$ cat config.mk
export PLATFORM = asap7
export DESIGN_NAME = door_plant_sim_flat
export DESIGN_NICKNAME = d
export VERILOG_FILES = /design/src/rtl/door_plant_sim_pkg.sv /design/src/rtl/door_plant_sim_if.sv /design/src/rtl/door_plant_sim_debounce.sv /design/src/rtl/door_plant_sim.sv /design/src/flat_wrapper.sv
export SDC_FILE = /design/constraint.sdc
export NUM_CORES = 1
export LEC_CHECK = 0
export BUFFER_PORTS_ARGS = -buffer_cell BUFx2_ASAP7_75t_R
export CAP_MARGIN = 0
export CORE_MARGIN = 2
export CORE_UTILIZATION = 35
export CORNER = TC
export DETAILED_ROUTE_END_ITERATION = 16
export REMOVE_ABC_BUFFERS = 1
export SLEW_MARGIN = 20
export SYNTH_ARGS = -nofsm -noshare
export SYNTH_HDL_FRONTEND = slang
export SYNTH_SLANG_ARGS = --single-unit
$ cat constraint.sdc
# times in ps, capacitances in fF
create_clock -name clk -period 770 [get_ports clk]
set_input_delay 38.5 -clock clk [delete_from_list [all_inputs] [get_ports clk]]
set_output_delay 38.5 -clock clk [all_outputs]
set_load 3 [all_outputs]
$ cat src/rtl/door_plant_sim_pkg.sv
// Shared types and constants for the gate plant model: state encoding,
// direction values and the state-classification helper.
package door_pkg;

  localparam int POS_W = 4;

  localparam logic SENTIDO_ABRIR  = 1'b0;
  localparam logic SENTIDO_FECHAR = 1'b1;

  typedef enum logic [2:0] {
    FECHADO  = 3'b000,
    ABRINDO  = 3'b001,
    ABERTO   = 3'b010,
    FECHANDO = 3'b011,
    PARADO   = 3'b100
  } estado_t;

  // Moving states take priority; at rest the position alone decides.
  function automatic estado_t estado_de(input logic [POS_W-1:0] pos,
                                        input logic [POS_W-1:0] pos_max,
                                        input logic             motor,
                                        input logic             sentido);
    estado_t e;
    if (motor && (sentido == SENTIDO_ABRIR) && (pos < pos_max)) begin
      e = ABRINDO;
    end else if (motor && (sentido == SENTIDO_FECHAR) && (pos != {POS_W{1'b0}})) begin
      e = FECHANDO;
    end else if (pos == {POS_W{1'b0}}) begin
      e = FECHADO;
    end else if (pos == pos_max) begin
      e = ABERTO;
    end else begin
      e = PARADO;
    end
    return e;
  endfunction

endpackage

$ cat src/rtl/door_plant_sim_if.sv
// Signal bundle between the gate controller (master) and the plant model (slave).
interface door_plant_sim_if;
  import door_pkg::*;

  logic             botao_raw;
  logic             motor;
  logic             sentido;
  logic             botao;
  logic             botao_pulso;
  logic             aberto;
  logic             fechado;
  logic [POS_W-1:0] posicao;
  estado_t          estado;
  logic             falha;

  modport master (
    output botao_raw, motor, sentido,
    input  botao, botao_pulso, aberto, fechado, posicao, estado, falha
  );

  modport slave (
    input  botao_raw, motor, sentido,
    output botao, botao_pulso, aberto, fechado, posicao, estado, falha
  );

endinterface

$ cat src/rtl/door_plant_sim_debounce.sv
// Push-button conditioner: two-flop synchronizer, stability counter and
// rising-edge pulse. Reusable for any board key.
module debounce_botao #(
  parameter int DEBOUNCE_CYCLES = 1_000_000
) (
  input  logic clk,
  input  logic rst_n,
  input  logic i_raw,
  output logic o_nivel,
  output logic o_pulso
);

  localparam int CNT_W = (DEBOUNCE_CYCLES > 1) ? $clog2(DEBOUNCE_CYCLES) : 1;
  localparam logic [CNT_W-1:0] CNT_LAST = CNT_W'(DEBOUNCE_CYCLES - 1);

  logic             r_sync1;
  logic             r_sync2;
  logic             r_nivel;
  logic             r_pulso;
  logic [CNT_W-1:0] r_cnt;
  logic             w_diff;
  logic             w_fim;

  assign w_diff = r_sync2 ^ r_nivel;
  assign w_fim  = w_diff && (r_cnt == CNT_LAST);

  // Any sample equal to the clean level restarts the stability window.
  always_ff @(posedge clk) begin
    if (!rst_n) begin
      r_sync1 <= 1'b0;
      r_sync2 <= 1'b0;
      r_nivel <= 1'b0;
      r_pulso <= 1'b0;
      r_cnt   <= '0;
    end else begin
      r_sync1 <= i_raw;
      r_sync2 <= r_sync1;
      if (!w_diff || w_fim) begin
        r_cnt <= '0;
      end else begin
        r_cnt <= r_cnt + CNT_W'(1);
      end
      if (w_fim) begin
        r_nivel <= r_sync2;
      end else begin
        r_nivel <= r_nivel;
      end
      r_pulso <= w_fim && r_sync2;
    end
  end

  assign o_nivel = r_nivel;
  assign o_pulso = r_pulso;

endmodule

$ cat src/rtl/door_plant_sim.sv
// Gate plant model: debounced button plus a stepped position model driven by
// the controller's motor/sentido, with end stops, stall fault and state.
module door_plant_sim
  import door_pkg::*;
#(
  parameter int DEBOUNCE_CYCLES = 1_000_000,
  parameter int STEP_CYCLES     = 25_000_000,
  parameter int TRAVEL_STEPS    = 10
) (
  input  logic             clk,
  input  logic             rst_n,
  door_plant_sim_if.slave  bus
);

  localparam int STEP_W = (STEP_CYCLES > 1) ? $clog2(STEP_CYCLES) : 1;
  localparam logic [STEP_W-1:0] STEP_LAST = STEP_W'(STEP_CYCLES - 1);
  localparam logic [POS_W-1:0]  POS_MAX   = POS_W'(TRAVEL_STEPS);

  logic [STEP_W-1:0] r_timer, w_timer_nxt;
  logic [STEP_W-1:0] r_stall, w_stall_nxt;
  logic [POS_W-1:0]  r_posicao, w_pos_nxt;
  logic              r_sentido_prev, r_aberto, r_fechado, r_falha, w_falha_nxt;
  estado_t           r_estado, w_estado_nxt;
  logic              w_no_fim, w_bloqueado, w_reverte;

  debounce_botao #(.DEBOUNCE_CYCLES(DEBOUNCE_CYCLES)) u_debounce (
    .clk     (clk),
    .rst_n   (rst_n),
    .i_raw   (bus.botao_raw),
    .o_nivel (bus.botao),
    .o_pulso (bus.botao_pulso)
  );

  assign w_no_fim    = (bus.sentido == SENTIDO_ABRIR) ? (r_posicao == POS_MAX)
                                                      : (r_posicao == '0);
  assign w_bloqueado = bus.motor && w_no_fim;
  assign w_reverte   = bus.sentido != r_sentido_prev;

  // Step timer; never stepping while at the end stop keeps posicao saturated.
  always_comb begin
    w_timer_nxt = r_timer;
    w_pos_nxt   = r_posicao;
    if (!bus.motor || w_reverte || w_no_fim) begin
      w_timer_nxt = '0;
    end else if (r_timer == STEP_LAST) begin
      w_timer_nxt = '0;
      if (bus.sentido == SENTIDO_ABRIR) begin
        w_pos_nxt = r_posicao + POS_W'(1);
      end else begin
        w_pos_nxt = r_posicao - POS_W'(1);
      end
    end else begin
      w_timer_nxt = r_timer + STEP_W'(1);
    end
  end

  // Stall detection: driving into the stop already reached.
  always_comb begin
    w_stall_nxt = '0;
    w_falha_nxt = r_falha;
    if (w_bloqueado) begin
      if (r_stall == STEP_LAST) begin
        w_falha_nxt = 1'b1;
      end else begin
        w_stall_nxt = r_stall + STEP_W'(1);
      end
    end else begin
      w_stall_nxt = '0;
    end
  end

  // Next plant state from the post-edge position and current command.
  always_comb begin
    w_estado_nxt = FECHADO;
    case (r_estado)
      FECHADO, ABRINDO, ABERTO, FECHANDO, PARADO:
        w_estado_nxt = estado_de(w_pos_nxt, POS_MAX, bus.motor, bus.sentido);
      default:
        w_estado_nxt = FECHADO;
    endcase
  end

  // Plant state register.
  always_ff @(posedge clk) begin
    if (!rst_n) begin
      r_estado <= FECHADO;
    end else begin
      r_estado <= w_estado_nxt;
    end
  end

  // Position, end stops, timers and fault; end stops follow posicao same edge.
  always_ff @(posedge clk) begin
    if (!rst_n) begin
      r_timer        <= '0;
      r_stall        <= '0;
      r_posicao      <= '0;
      r_sentido_prev <= 1'b0;
      r_aberto       <= 1'b0;
      r_fechado      <= 1'b1;
      r_falha        <= 1'b0;
    end else begin
      r_timer        <= w_timer_nxt;
      r_stall        <= w_stall_nxt;
      r_posicao      <= w_pos_nxt;
      r_sentido_prev <= bus.sentido;
      r_aberto       <= (w_pos_nxt == POS_MAX);
      r_fechado      <= (w_pos_nxt == '0);
      r_falha        <= w_falha_nxt;
    end
  end

  assign bus.posicao = r_posicao;
  assign bus.aberto  = r_aberto;
  assign bus.fechado = r_fechado;
  assign bus.estado  = r_estado;
  assign bus.falha   = r_falha;

endmodule

$ cat src/flat_wrapper.sv
// flat-port wrapper written by rule: the top's interface ports become plain ports
module door_plant_sim_flat import door_pkg::*;
#(
  parameter int DEBOUNCE_CYCLES = 1_000_000,
  parameter int STEP_CYCLES     = 25_000_000,
  parameter int TRAVEL_STEPS    = 10
)
  (clk, rst_n, bus_botao_raw, bus_motor, bus_sentido, bus_botao, bus_botao_pulso, bus_aberto, bus_fechado, bus_posicao, bus_estado, bus_falha);
  door_plant_sim_if bus_i ();
  input  logic clk;
  input  logic rst_n;
  input wire logic [$bits(bus_i.botao_raw)-1:0] bus_botao_raw;
  input wire logic [$bits(bus_i.motor)-1:0] bus_motor;
  input wire logic [$bits(bus_i.sentido)-1:0] bus_sentido;
  output wire logic [$bits(bus_i.botao)-1:0] bus_botao;
  output wire logic [$bits(bus_i.botao_pulso)-1:0] bus_botao_pulso;
  output wire logic [$bits(bus_i.aberto)-1:0] bus_aberto;
  output wire logic [$bits(bus_i.fechado)-1:0] bus_fechado;
  output wire logic [$bits(bus_i.posicao)-1:0] bus_posicao;
  output wire logic [$bits(bus_i.estado)-1:0] bus_estado;
  output wire logic [$bits(bus_i.falha)-1:0] bus_falha;
  assign bus_i.botao_raw = bus_botao_raw;
  assign bus_i.motor = bus_motor;
  assign bus_i.sentido = bus_sentido;
  assign bus_botao = bus_i.botao;
  assign bus_botao_pulso = bus_i.botao_pulso;
  assign bus_aberto = bus_i.aberto;
  assign bus_fechado = bus_i.fechado;
  assign bus_posicao = bus_i.posicao;
  assign bus_estado = bus_i.estado;
  assign bus_falha = bus_i.falha;
  door_plant_sim #(.DEBOUNCE_CYCLES(DEBOUNCE_CYCLES), .STEP_CYCLES(STEP_CYCLES), .TRAVEL_STEPS(TRAVEL_STEPS)) u_core (.clk(clk), .rst_n(rst_n), .bus(bus_i));
endmodule
### Word-level counts from Yosys, hierarchy flattened

Index checks and enable logic that the tools add are counted.

* logic and storage cells: 68
* input port bits: 5
* bits in registers: 85
* output and inout bits: 12

* order comparisons: 1
* $add $sub $neg: 5
* equality and inequality tests: 10
* reductions and logical operators: 24
* muxes and demuxes: 8
* bitwise operators: 5

Operators by type and width (count)
* 25-bit by 1-bit adder with 25-bit output (second input constant): 2
* 25-bit equality test (second input constant): 2
* 20-bit by 1-bit adder with 20-bit output (second input constant): 1
* 20-bit equality test (second input constant): 1
* 4-bit 2-to-1 mux: 3
* 5-bit OR reduction: 2
* 3-bit OR reduction: 3
* 4-bit equality test (second input constant): 2
* 4-bit zero test: 2
* 1-bit logical AND: 7
* 3-bit by 2-bit equality test with 1-bit output (second input constant): 2
* 4-bit by 1-bit adder with 4-bit output (second input constant): 1
* 4-bit < comparator (second input constant): 1
* 2-bit 2-to-1 mux: 2
* 1-bit inverter: 4
* 2-bit AND reduction: 2
* 4-bit nonzero test: 1
* 4-bit by 1-bit subtractor with 4-bit output (second input constant): 1
* 3-bit by 1-bit equality test with 1-bit output (second input constant): 1
* 3-bit equality test (second input constant): 1
* 3-bit zero test: 1
* 1-bit logical OR: 3
* 3-bit 2-to-1 mux: 1
* 1-bit zero test: 2
* 4 further kinds: 5

### Longest topological paths before layout

Gate-level depths: netlist of the first run.

* depth after elaboration: 9
* gate-level depth with buffers: 9
* mapped depth without buffers: 8

### Hierarchy

A second synthesis of the first run with hierarchy kept.

* cells, all modules: 442
* area, all modules: 59.282 µm²

Modules (own cells, without submodules)
* door_plant_sim: area each 42.384 µm², sequential area each 17.788 µm², cells an instance 319, instances 1
* debounce_botao: area each 16.898 µm², sequential area each 6.998 µm², cells an instance 123, instances 1

### Least setup slack after synthesis of the first run

OpenSTA, ideal clock, no wires.

* path kind: register to register
* start point: register u_core.u_debounce.r_cnt[0]
* end point: register u_core.u_debounce.r_cnt[19]
* buffers on the path: 0
* required time: 752.7 ps
* clock period less this slack: 403.6 ps
* setup time: 17.3 ps
* setup slack: 366.4 ps
* cell stages (with the launch flop): 8
* arrival time: 386.3 ps
* path through: DFFHQNx1 > OR5x1 > OR5x1 > OR5x1 > OR4x1 > OR3x1 > XOR2x2 > AND2x2

* longest elaborated chain between the ends: 4
* elaborated cells on any way between the ends: 5
* classes of those cells: add/sub: 1; eq/ne: 1; reduce/logical: 3

Ends and longest elaborated chain
* start, declared: line door_plant_sim_debounce.sv:20 `logic [CNT_W-1:0] r_cnt;`
* start signal, assigned: line door_plant_sim_debounce.sv:41 `r_cnt <= r_cnt + CNT_W'(1);`
* parallel branches: the longest is 4 deep, another holds 20-bit by 1-bit adder with 20-bit output

Several ways; the timed one is not identified.
A chain may end at the register's enable or synchronous reset.

### Final worst setup path of the first run

* start point: register u_core.r_timer[0]
* end point: register u_core.r_timer[20]

* longest elaborated chain between the ends: 2
* elaborated cells on any way between the ends: 3
* classes of those cells: add/sub: 1; eq/ne: 1; reduce/logical: 1

Ends and longest elaborated chain
* start, declared: line door_plant_sim.sv:19 `logic [STEP_W-1:0] r_timer, w_timer_nxt;`
* start signal, assigned: line door_plant_sim.sv:103 `r_timer <= w_timer_nxt;`
* parallel branches: the longest is 2 deep, another holds 25-bit by 1-bit adder with 25-bit output

Several ways; the timed one is not identified.

==> impl_metrics.json, run 1 <==
{
  "outcome": "finished, final reports clean",
  "hold_end": "u_core.u_debounce.r_sync1",
  "tns_ps": 0,
  "cts_buffers": 9,
  "drtAntennaViolNets": 0,
  "nFillCells": 721,
  "wl_m2_um": 357,
  "seq_area_frac_synth_pct": 45.1,
  "wire_per_inst_um": 1.57,
  "slew_viol_final": 0,
  "first_global_vias": 3168,
  "cts_root_buffer": "BUFx4",
  "clock-skew-final_ps": 4.95,
  "drv_cap": 0,
  "reg2reg_to": "u_core.r_timer[20]",
  "syn-cell-area_um2": 55.0,
  "path_clk_slew_ps": 25,
  "layout.nets": 431,
  "gp_congestion": 0.519,
  "rr_worst_depth": 7,
  "fin_crit_sh_pct": 54.7,
  "ir_drop_v": 0.000847,
  "power_leakage_nw": 52.9,
  "regToRegSetupSlack_ps": 349,
  "critical_path_required_ps": 824,
  "start_kind": "register",
  "std_cell_rows": 45,
  "initial_utilization_pct": 36.3,
  "grt_pass1_wl_um": 1400,
  "areaGrowthSynthToFinish_pct": 9.20,
  "vias": 3392,
  "path_common_cell": "OR5x1",
  "power.density_nw_per_um2": 3780,
  "synthFlopType": "DFFHQNx1",
  "worst_path_max_delay_cell": "OR5x1",
  "slew_headroom_pct": 49.4,
  "cts.sink_count": 85,
  "fp.coreArea_um2": 152,
  "dieArea_um2": 273,
  "clockBufferDepth": 2,
  "min_period_ps": 421,
  "hp-start": "bus_botao_raw",
  "grt_max_degree": 25,
  "vias_per_cell": 6.52,
  "drtIter0Drc": 50,
  "clock.fmax_ghz": 2.37,
  "setup_violations": 0,
  "endpoint_kind": "register",
  "io_buffers": 16,
  "r2r-start": "u_core.r_timer[0]",
  "htreeDepth": 3,
  "place_hpwl_um": 575,
  "drcViolationCount": 0,
  "tightest_slew_ps": 162,
  "routed-wl-m4_um": 45,
  "insertion_delay_ps": 66,
  "hold_viol_final": 0,
  "synthDistinctLibCells": 27,
  "async_flop_share_pct": 0,
  "whs_path_depth": 3,
  "hold_class": "in2reg",
  "layout-drive-gt1-share_pct": 23.3,
  "die_h_um": 16.5,
  "drt_wl_total_um": 818,
  "ioPinCount": 17,
  "m3WireLength_um": 399,
  "overflow": 0,
  "worstPathCellList": "OR5x1 > OR5x1 > OR5x1 > OR4x1 > OR2x2 > XOR2x2 > AND2x2",
  "cp_max_fo": 6,
  "cts_tree": "built",
  "syn_area_per_cell_um2": 0.135,
  "fin_hold_ws_ps": 7.20,
  "rsz0062_at_grt": "no",
  "synth_seq_cells": 85,
  "ys_warn_count": 1,
  "path_buf_inv": 0,
  "crit_family": "simple AND/OR/NAND/NOR gates",
  "criticalPathCategory": "reg2reg",
  "synthCells": 408,
  "die_w_um": 16.5,
  "antennaDiodeCount": 0,
  "grt_usage_pct": 3.77,
  "drtPass1Iterations": 4,
  "cp.arrival_ps": 476,
  "slowest_delay_ps": 71
}
-- synthesized netlist by cell type, drive strengths merged (2+ instances only) --
library cell | instances | area [um2]
AND2 | 21 | 1.84
AND3 | 66 | 5.77
AND4 | 8 | 0.816
AND5 | 5 | 0.583
AO21 | 8 | 0.700
AOI221 | 2 | 0.408
BUF | 11 | 0.802
DFFHQN | 85 | 24.8
INV | 32 | 1.40
NAND2 | 50 | 4.37
NAND3 | 2 | 0.321
NOR2 | 7 | 0.612
OA211 | 2 | 0.233
OAI21 | 15 | 1.75
OR2 | 24 | 2.10
OR3 | 24 | 2.10
OR4 | 8 | 0.816
OR5 | 11 | 1.28
XNOR2 | 7 | 1.14
XOR2 | 14 | 2.25
-- per-stage QoR --
step / instances / utilization (%) / cell area, um2 / power [mW] / worst slack, ps
after floorplan: 397 / - / 54.2 / 0.141 / 364
after global placement: 503 / 38.3 / 58.0 / 0.142 / 353
after detailed placement: 503 / 38.3 / 58.0 / 0.142 / 347
after CTS: 520 / 39.6 / 60.1 / 0.229 / 348
after global routing: 520 / 39.6 / 60.1 / 0.233 / 334
final: 520 / 39.6 / 60.1 / 0.227 / 349
-- per-layer routing --
metal,share of wire (%),vias up,global-route usage (%)
M3,49,98,7.11
M6,0,0,0
M5,2.1,0,1.06
M1,-,1429,-
M7,0,-,0
M2,44,1842,8.38
M4,5.5,23,1.87
-- area by class of cell --
cell class                      instances  area [um2]  area share [%]
Clock buffer                           15        1.92            3.20
Clock inverter                          1      0.0729           0.121
Inverter                               32        1.40            2.33
Multi-Input combinational cell        280        28.0            46.7
Sequential cell                        85        24.8            41.3
Tap cell                               90        2.62            4.37
Timing Repair Buffer                   17        1.24            2.06
-- cells by family (layout without fill, tap and decap cells) --
family | count (synthesis) | in the layout | synth area share [%]
compound gates | 31 | 31 | 6.65
buf+inv | 43 | 65 | 4.00
xor+xnor | 21 | 21 | 6.15
simple gates | 227 | 227 | 37.8
flops | 85 | 85 | 45.1
fa+ha+maj | 1 | 1 | 0.371
-- worst reg2reg max path, stage by stage, from the launching register on --
cell      delay [ps]
DFFHQNx1          70
OR5x1             64
OR5x1             67
OR5x1             72
OR4x1             52
OR2x2             32
XOR2x2            35
AND2x2            19
-- how the worst max path moves through the flow --
stage,start,endpoint,cells after the start
final,u_core.r_timer[0],u_core.r_timer[20],7
after global routing,u_core.r_timer[0],u_core.r_timer[20],7
after CTS,u_core.r_timer[0],u_core.r_timer[20],7
after detailed placement,u_core.r_timer[0],u_core.r_timer[20],7
after global placement,u_core.u_debounce.r_cnt[0],u_core.u_debounce.r_cnt[19],7
after floorplan,u_core.u_debounce.r_cnt[0],u_core.u_debounce.r_cnt[19],7
-- sequential cells by signal (all words and copies together), names as in the netlist, 3 cells and up --
signal and count:
u_core.bus.estado 3, u_core.u_debounce.r_cnt 20, u_core.r_timer 25, u_core.r_stall 25, u_core.bus.posicao 4
-- power by group --
group / switching [mW] / leakage (nW) / internal (mW)
logic: 0.00361 / 31.7 / 0.00234
clock network: 0.0434 / 2.58 / 0.0468
registers: 0.000451 / 18.6 / 0.130
total: 0.0475 / 52.9 / 0.179
-- placed cells by master (no fill, tap or decap), types with 2 or more instances in the layout --
cell type	Yosys	routed
NOR2x1	7	7
OR5x1	11	11
OR2x2	24	24
AOI221x1	2	2
OAI21x1	15	15
BUFx4	0	9
AND2x2	21	21
NAND3x1	2	2
AND4x1	8	8
BUFx2	11	18
XOR2x2	14	14
DFFHQNx1	85	85
OR4x1	8	8
OR3x1	24	24
NAND2x1	50	50
INVx1	32	32
XNOR2x2	6	6
AND3x1	66	66
AO21x1	8	8
BUFx10	0	4
AND5x1	5	5
OA211x2	2	2
-- repair_timing --
item,4_1_cts,5_1_grt
endpoints found under the setup margin,0,0
hold endpoints to repair,1,0
setup buffers,0,0
resized for setup,0,0
hold buffers,1,0
Power figures use the tool's default switching activity.
==> run 2: changes to the inputs <==
Clock period 770 ps to 340 ps, I/O delays scaled along.
==> run 2 against run 1 <==
The run now ends with setup timing unresolved. Cell area grew 12%. Critical path depth is the same. Cell count grew 14%. Utilization grew 4.8 points. Combinational power grew to 2.8 times the previous value. First-iteration DRC count shrank 2.0%. Die area is the same. Hold slack lost 0.16 ps. Clock-buffer cell count shrank 1. Non-clock buffer count grew 75. Setup slack lost 360 ps. Sequential power grew 130%. Critical path type unchanged. Critical endpoint is now u_core.r_stall[21].
==> impl_metrics.json, run 2 (synthesis gave the netlist of run 1 again) <==
{
  "vias": 3672,
  "drtAntennaViolNets": 0,
  "initial_utilization_pct": 36.3,
  "place_hpwl_um": 641,
  "outcome": "finished with violations",
  "setup_violations": 7,
  "drt_wl_total_um": 887,
  "worstPathCellList": "OR5x1 > OR5x1 > OR3x1 > OR4x1 > OR3x1 > XOR2x2 > AND2x2",
  "grt-busiest-layer": "M2",
  "whs_path_depth": 3,
  "cp.arrival_ps": 408,
  "power_leakage_nw": 69.2,
  "slew_viol_final": 0,
  "insertion_delay_ps": 66,
  "hold_viol_final": 0,
  "m3_usage_pct": 7.92,
  "clockBufferDepth": 2,
  "clock.fmax_ghz": 2.85,
  "cts_tree": "built",
  "p_total_uw": 546,
  "drtPass1Iterations": 2,
  "ir_drop_v": 0.00267,
  "areaGrowthSynthToFinish_pct": 22.4,
  "grtUsagem2_pct": 8.70,
  "placed_cells": 560,
  "grt_pass1_wl_um": 1500,
  "cts_root_buffer": "BUFx4",
  "layout_setup_ws_ps": -11.1,
  "worst_path_max_delay_cell": "DFFHQNx1",
  "fin_crit_sh_pct": 103,
  "layout.nets": 506,
  "violations": "setup timing",
  "final_cells": 595,
  "ioPinCount": 17,
  "std_cell_rows": 45,
  "slowest_delay_ps": 57,
  "power.density_nw_per_um2": 8110,
  "dieArea_um2": 273,
  "path_buf_inv": 0,
  "endpoint_kind": "register",
  "wire_per_inst_um": 1.49,
  "mostFrequentLayoutCell": "DFFHQNx1",
  "die_w_um": 16.5,
  "rr_worst_depth": 7,
  "rsz0062_at_grt": "yes",
  "grt_usage_pct": 4.03,
  "drtIter0Drc": 49,
  "largest_registers": "u_core.r_stall x25, u_core.r_timer x25, u_core.u_debounce.r_cnt x20",
  "criticalPathCategory": "reg2reg",
  "grt_max_degree": 25,
  "die_h_um": 16.5,
  "m4_usage_pct": 1.60,
  "vias_per_cell": 6.17,
  "crit_family": "simple AND/OR/NAND/NOR gates",
  "overflow": 0,
  "final_cell_mix": "DFFHQNx1, AND3x1, BUFx3, NAND2x1, INVx1",
  "min_period_ps": 351,
  "fp.coreArea_um2": 152,
  "clock-skew-final_ps": 4.31,
  "htreeDepth": 3,
  "slew_headroom_pct": 75.9,
  "hold_class": "in2reg",
  "first_global_vias": 3546,
  "cts_buffers": 9,
  "antennaDiodeCount": 0,
  "cts.sink_count": 85,
  "path_clk_slew_ps": 26,
  "cp_max_fo": 5,
  "fin_hold_ws_ps": 7.04,
  "tightest_slew_ps": 77.2,
  "drv_cap": 0,
  "drcViolationCount": 0,
  "worst-path-stages": 7,
  "start_kind": "register",
  "io_buffers": 16,
  "place_ws_ps": -34.8,
  "layout-drive-gt1-share_pct": 35.2,
  "critical_path_required_ps": 397,
  "nFillCells": 750,
  "gp_congestion": 0.517
}
-- run 2: worst paths after layout --
check | from | slack, ps | to
hold / removal | rst_n | 7 | u_core.r_timer[5]
hold reg to reg | u_core.u_debounce.r_sync1 | 49 | u_core.u_debounce.r_sync2
setup reg to reg | u_core.r_stall[4] | -11 | u_core.r_stall[21]
setup / recovery | u_core.r_stall[4] | -11 | u_core.r_stall[21]
-- run 2: through the flow --
step	util [%]	TNS, ps	area, um2
after detailed placement	41.7	-202	63.2
after floorplan	-	-580	54.2
after global placement	41.7	-174	63.2
final	44.4	-31.2	67.3
after global routing	44.4	-106	67.3
after CTS	44.0	-44.5	66.6
-- run 2: timing repair --
item                                    CTS  global route
pin swaps                                12            16
resized for setup                         0             6
hold endpoints to repair                 10             0
hold buffers                              7             0
setup buffers                             7             6
endpoints found under the setup margin   11            17
-- run 2: power breakdown --
group | switching [mW] | internal, mW
Combinational | 0.00926 | 0.00751
Clock | 0.105 | 0.129
Sequential | 0.000597 | 0.295
Total | 0.115 | 0.431
-- run 2: cell type report --
cell class              count  area, um2  share of cell area [%]
repair buffers             92       7.98                    11.8
inverters                  32       1.40                    2.08
clock inverters             2      0.175                   0.260
clock buffers              14       2.17                    3.23
well taps                  90       2.62                    3.90
flip-flops and latches     85       24.8                    36.8
multi-input cells         280       28.2                    41.9
-- run 2: routing by layer --
metal  share of wire (%)  routed length (um)  vias up
M1                     -                   -     1580
M2                    44                 386     1986
M3                    49                 437       79
M4                   4.7                  42       27
M5                   2.3                  20        0
M6                     0                   0        0
M7                     0                   0        -
-- run 2: tightest hold or removal path: cells and delay by family --
family                 cells  cell delay [ps]
buffers and inverters      2               47
AND/OR/NAND/NOR            1               23
==> run 3: changes to the inputs <==
Settings changed: CORE_MARGIN 2 to 1, CORE_UTILIZATION 35 to 45, PLACE_DENSITY set to 0.66, SKIP_CTS_REPAIR_TIMING set to 1.
==> run 3 against run 2 <==
Largest cell class unchanged. Combinational power is essentially flat. The run still ends with setup timing unresolved. Cell count shrank 2.0%. Critical path depth is the same. First-iteration DRC count grew 55%. Critical path type unchanged. Clock-buffer cell count grew 1. Global-route usage grew 2.5 points. Flip-flop and latch count is the same.
==> impl_metrics.json, run 3 (synthesis gave the netlist of run 1 again) <==
{
  "gp_congestion": 0.496,
  "place_hpwl_um": 615,
  "dieArea_um2": 170,
  "cp-endpoint": "u_core.r_stall[21]",
  "overflow": 0,
  "ir_drop_v": 0.00374,
  "htreeDepth": 3,
  "endpoint_kind": "register",
  "rr_worst_depth": 7,
  "insertion_delay_ps": 64,
  "path_clk_slew_ps": 24,
  "fin_hold_ws_ps": 3.25,
  "routed-wl-m4_um": 40,
  "multi_input_area_um2": 28.1,
  "layout.nets": 505,
  "cts_buffers": 9,
  "register_area_um2": 24.8,
  "tns_ps": -104,
  "cp.arrival_ps": 415,
  "setup_violations": 9,
  "tightest_slew_ps": 74.4,
  "slowest_delay_ps": 58,
  "crit_start": "u_core.r_stall[3]",
  "drtPass1Iterations": 4,
  "violations": "setup timing",
  "power_leakage_nw": 67.3,
  "drtAntennaViolNets": 0,
  "clockBufferDepth": 2,
  "nFillCells": 609,
  "power.density_nw_per_um2": 7440,
  "worstPathCellList": "OR5x1 > OR5x1 > OR3x1 > OR4x1 > OR3x1 > XOR2x2 > AND2x2",
  "drv_cap": 0,
  "cp_max_fo": 5,
  "hold_viol_final": 0,
  "regToRegSetupSlack_ps": -23,
  "cts_tree": "built",
  "vias": 3649,
  "vias_per_cell": 6.26,
  "critical_path_required_ps": 392,
  "initial_utilization_pct": 46.2,
  "std_cell_rows": 40,
  "areaGrowthSynthToFinish_pct": 20.1,
  "min_period_ps": 363,
  "clock.fmax_ghz": 2.76,
  "outcome": "finished with violations",
  "layout_setup_ws_ps": -22.7,
  "largest_registers": "u_core.r_stall x25, u_core.r_timer x25, u_core.u_debounce.r_cnt x20",
  "final_cell_mix": "DFFHQNx1, BUFx3, AND3x1, NAND2x1, INVx1",
  "cts_root_buffer": "BUFx4",
  "crit_family": "simple AND/OR/NAND/NOR gates",
  "wl_m2_um": 357,
  "worst_path_max_delay_cell": "DFFHQNx1",
  "slew_viol_final": 0,
  "r2r-start": "u_core.r_stall[3]",
  "first_global_vias": 3622,
  "io_buffers": 16,
  "worst-path-stages": 7,
  "fin_crit_sh_pct": 107,
  "path_buf_inv": 0,
  "grt_max_degree": 21,
  "hold_class": "in2reg",
  "rsz0062_at_grt": "yes",
  "grt_pass1_wl_um": 1460,
  "start_kind": "register",
  "clock-skew-final_ps": 4.19,
  "cts.sink_count": 85,
  "ioPinCount": 17,
  "drtIter0Drc": 76,
  "fp.coreArea_um2": 119,
  "die_h_um": 13.1,
  "layout-drive-gt1-share_pct": 34.8,
  "mostFrequentLayoutCell": "DFFHQNx1",
  "drcViolationCount": 0,
  "drt_wl_total_um": 841,
  "reg2reg_to": "u_core.r_stall[21]",
  "m3WireLength_um": 420,
  "criticalPathCategory": "reg2reg",
  "grt_usage_pct": 6.50,
  "die_w_um": 13.1,
  "slew_headroom_pct": 76.7,
  "antennaDiodeCount": 0,
  "wire_per_inst_um": 1.44
}
## run 3: routing by layer
metal	part of all wire (%)	global-route usage (%)	vias up
M7	0	0	-
M6	0	0	0
M2	42	14.0	1948
M1	-	-	1575
M5	2.6	2.51	0
M4	4.8	2.00	22
M3	50	13.2	104
## run 3: area by class of cell
type / count / share of cell area (%)
Timing Repair Buffer: 91 / 11.8
Multi-Input combinational cell: 280 / 42.5
Inverter: 32 / 2.12
Clock buffer: 15 / 2.52
Sequential cell: 85 / 37.5
Tap cell: 80 / 3.53
## run 3: power by group
group | switching (mW) | internal [mW] | total, mW | leakage (nW)
Sequential | 0.000588 | 0.295 | 0.295 | 18.6
Clock | 0.0931 | 0.0861 | 0.179 | 2.03
Combinational | 0.00926 | 0.00777 | 0.0171 | 46.7
## run 3: worst min-delay path, cell delays in order
cell and delay [ps]:
BUFx2 20, AND2x2 26, AOI221x1 17
## run 3: worst min path at each step
stage | cells past startpoint | endpoint | start | slack, ps
after floorplan | 1 | u_core.r_timer[5] | rst_n | 19
after global placement | 2 | u_core.u_debounce.r_sync1 | bus_botao_raw | 40
after detailed placement | 2 | u_core.u_debounce.r_sync1 | bus_botao_raw | 40
after CTS | 2 | u_core.u_debounce.r_sync1 | bus_botao_raw | -33
after global routing | 4 | u_core.bus.estado[0] | bus_motor | 0.4
final | 3 | u_core.bus.estado[1] | bus_motor | 3
## run 3: metrics by stage
step	setup slack, ps	instances	cell area [um2]	power, mW	util [%]
2_1_floorplan	-66.4	397	54.2	0.318	-
3_3_place_gp	-35.1	553	63.1	0.324	53.1
3_5_place_dp	-40.1	553	63.1	0.324	53.1
4_1_cts	-40.0	568	64.8	0.495	54.5
5_1_grt	-33.0	583	66.0	0.505	55.5
6_report	-22.7	583	66.0	0.492	55.5
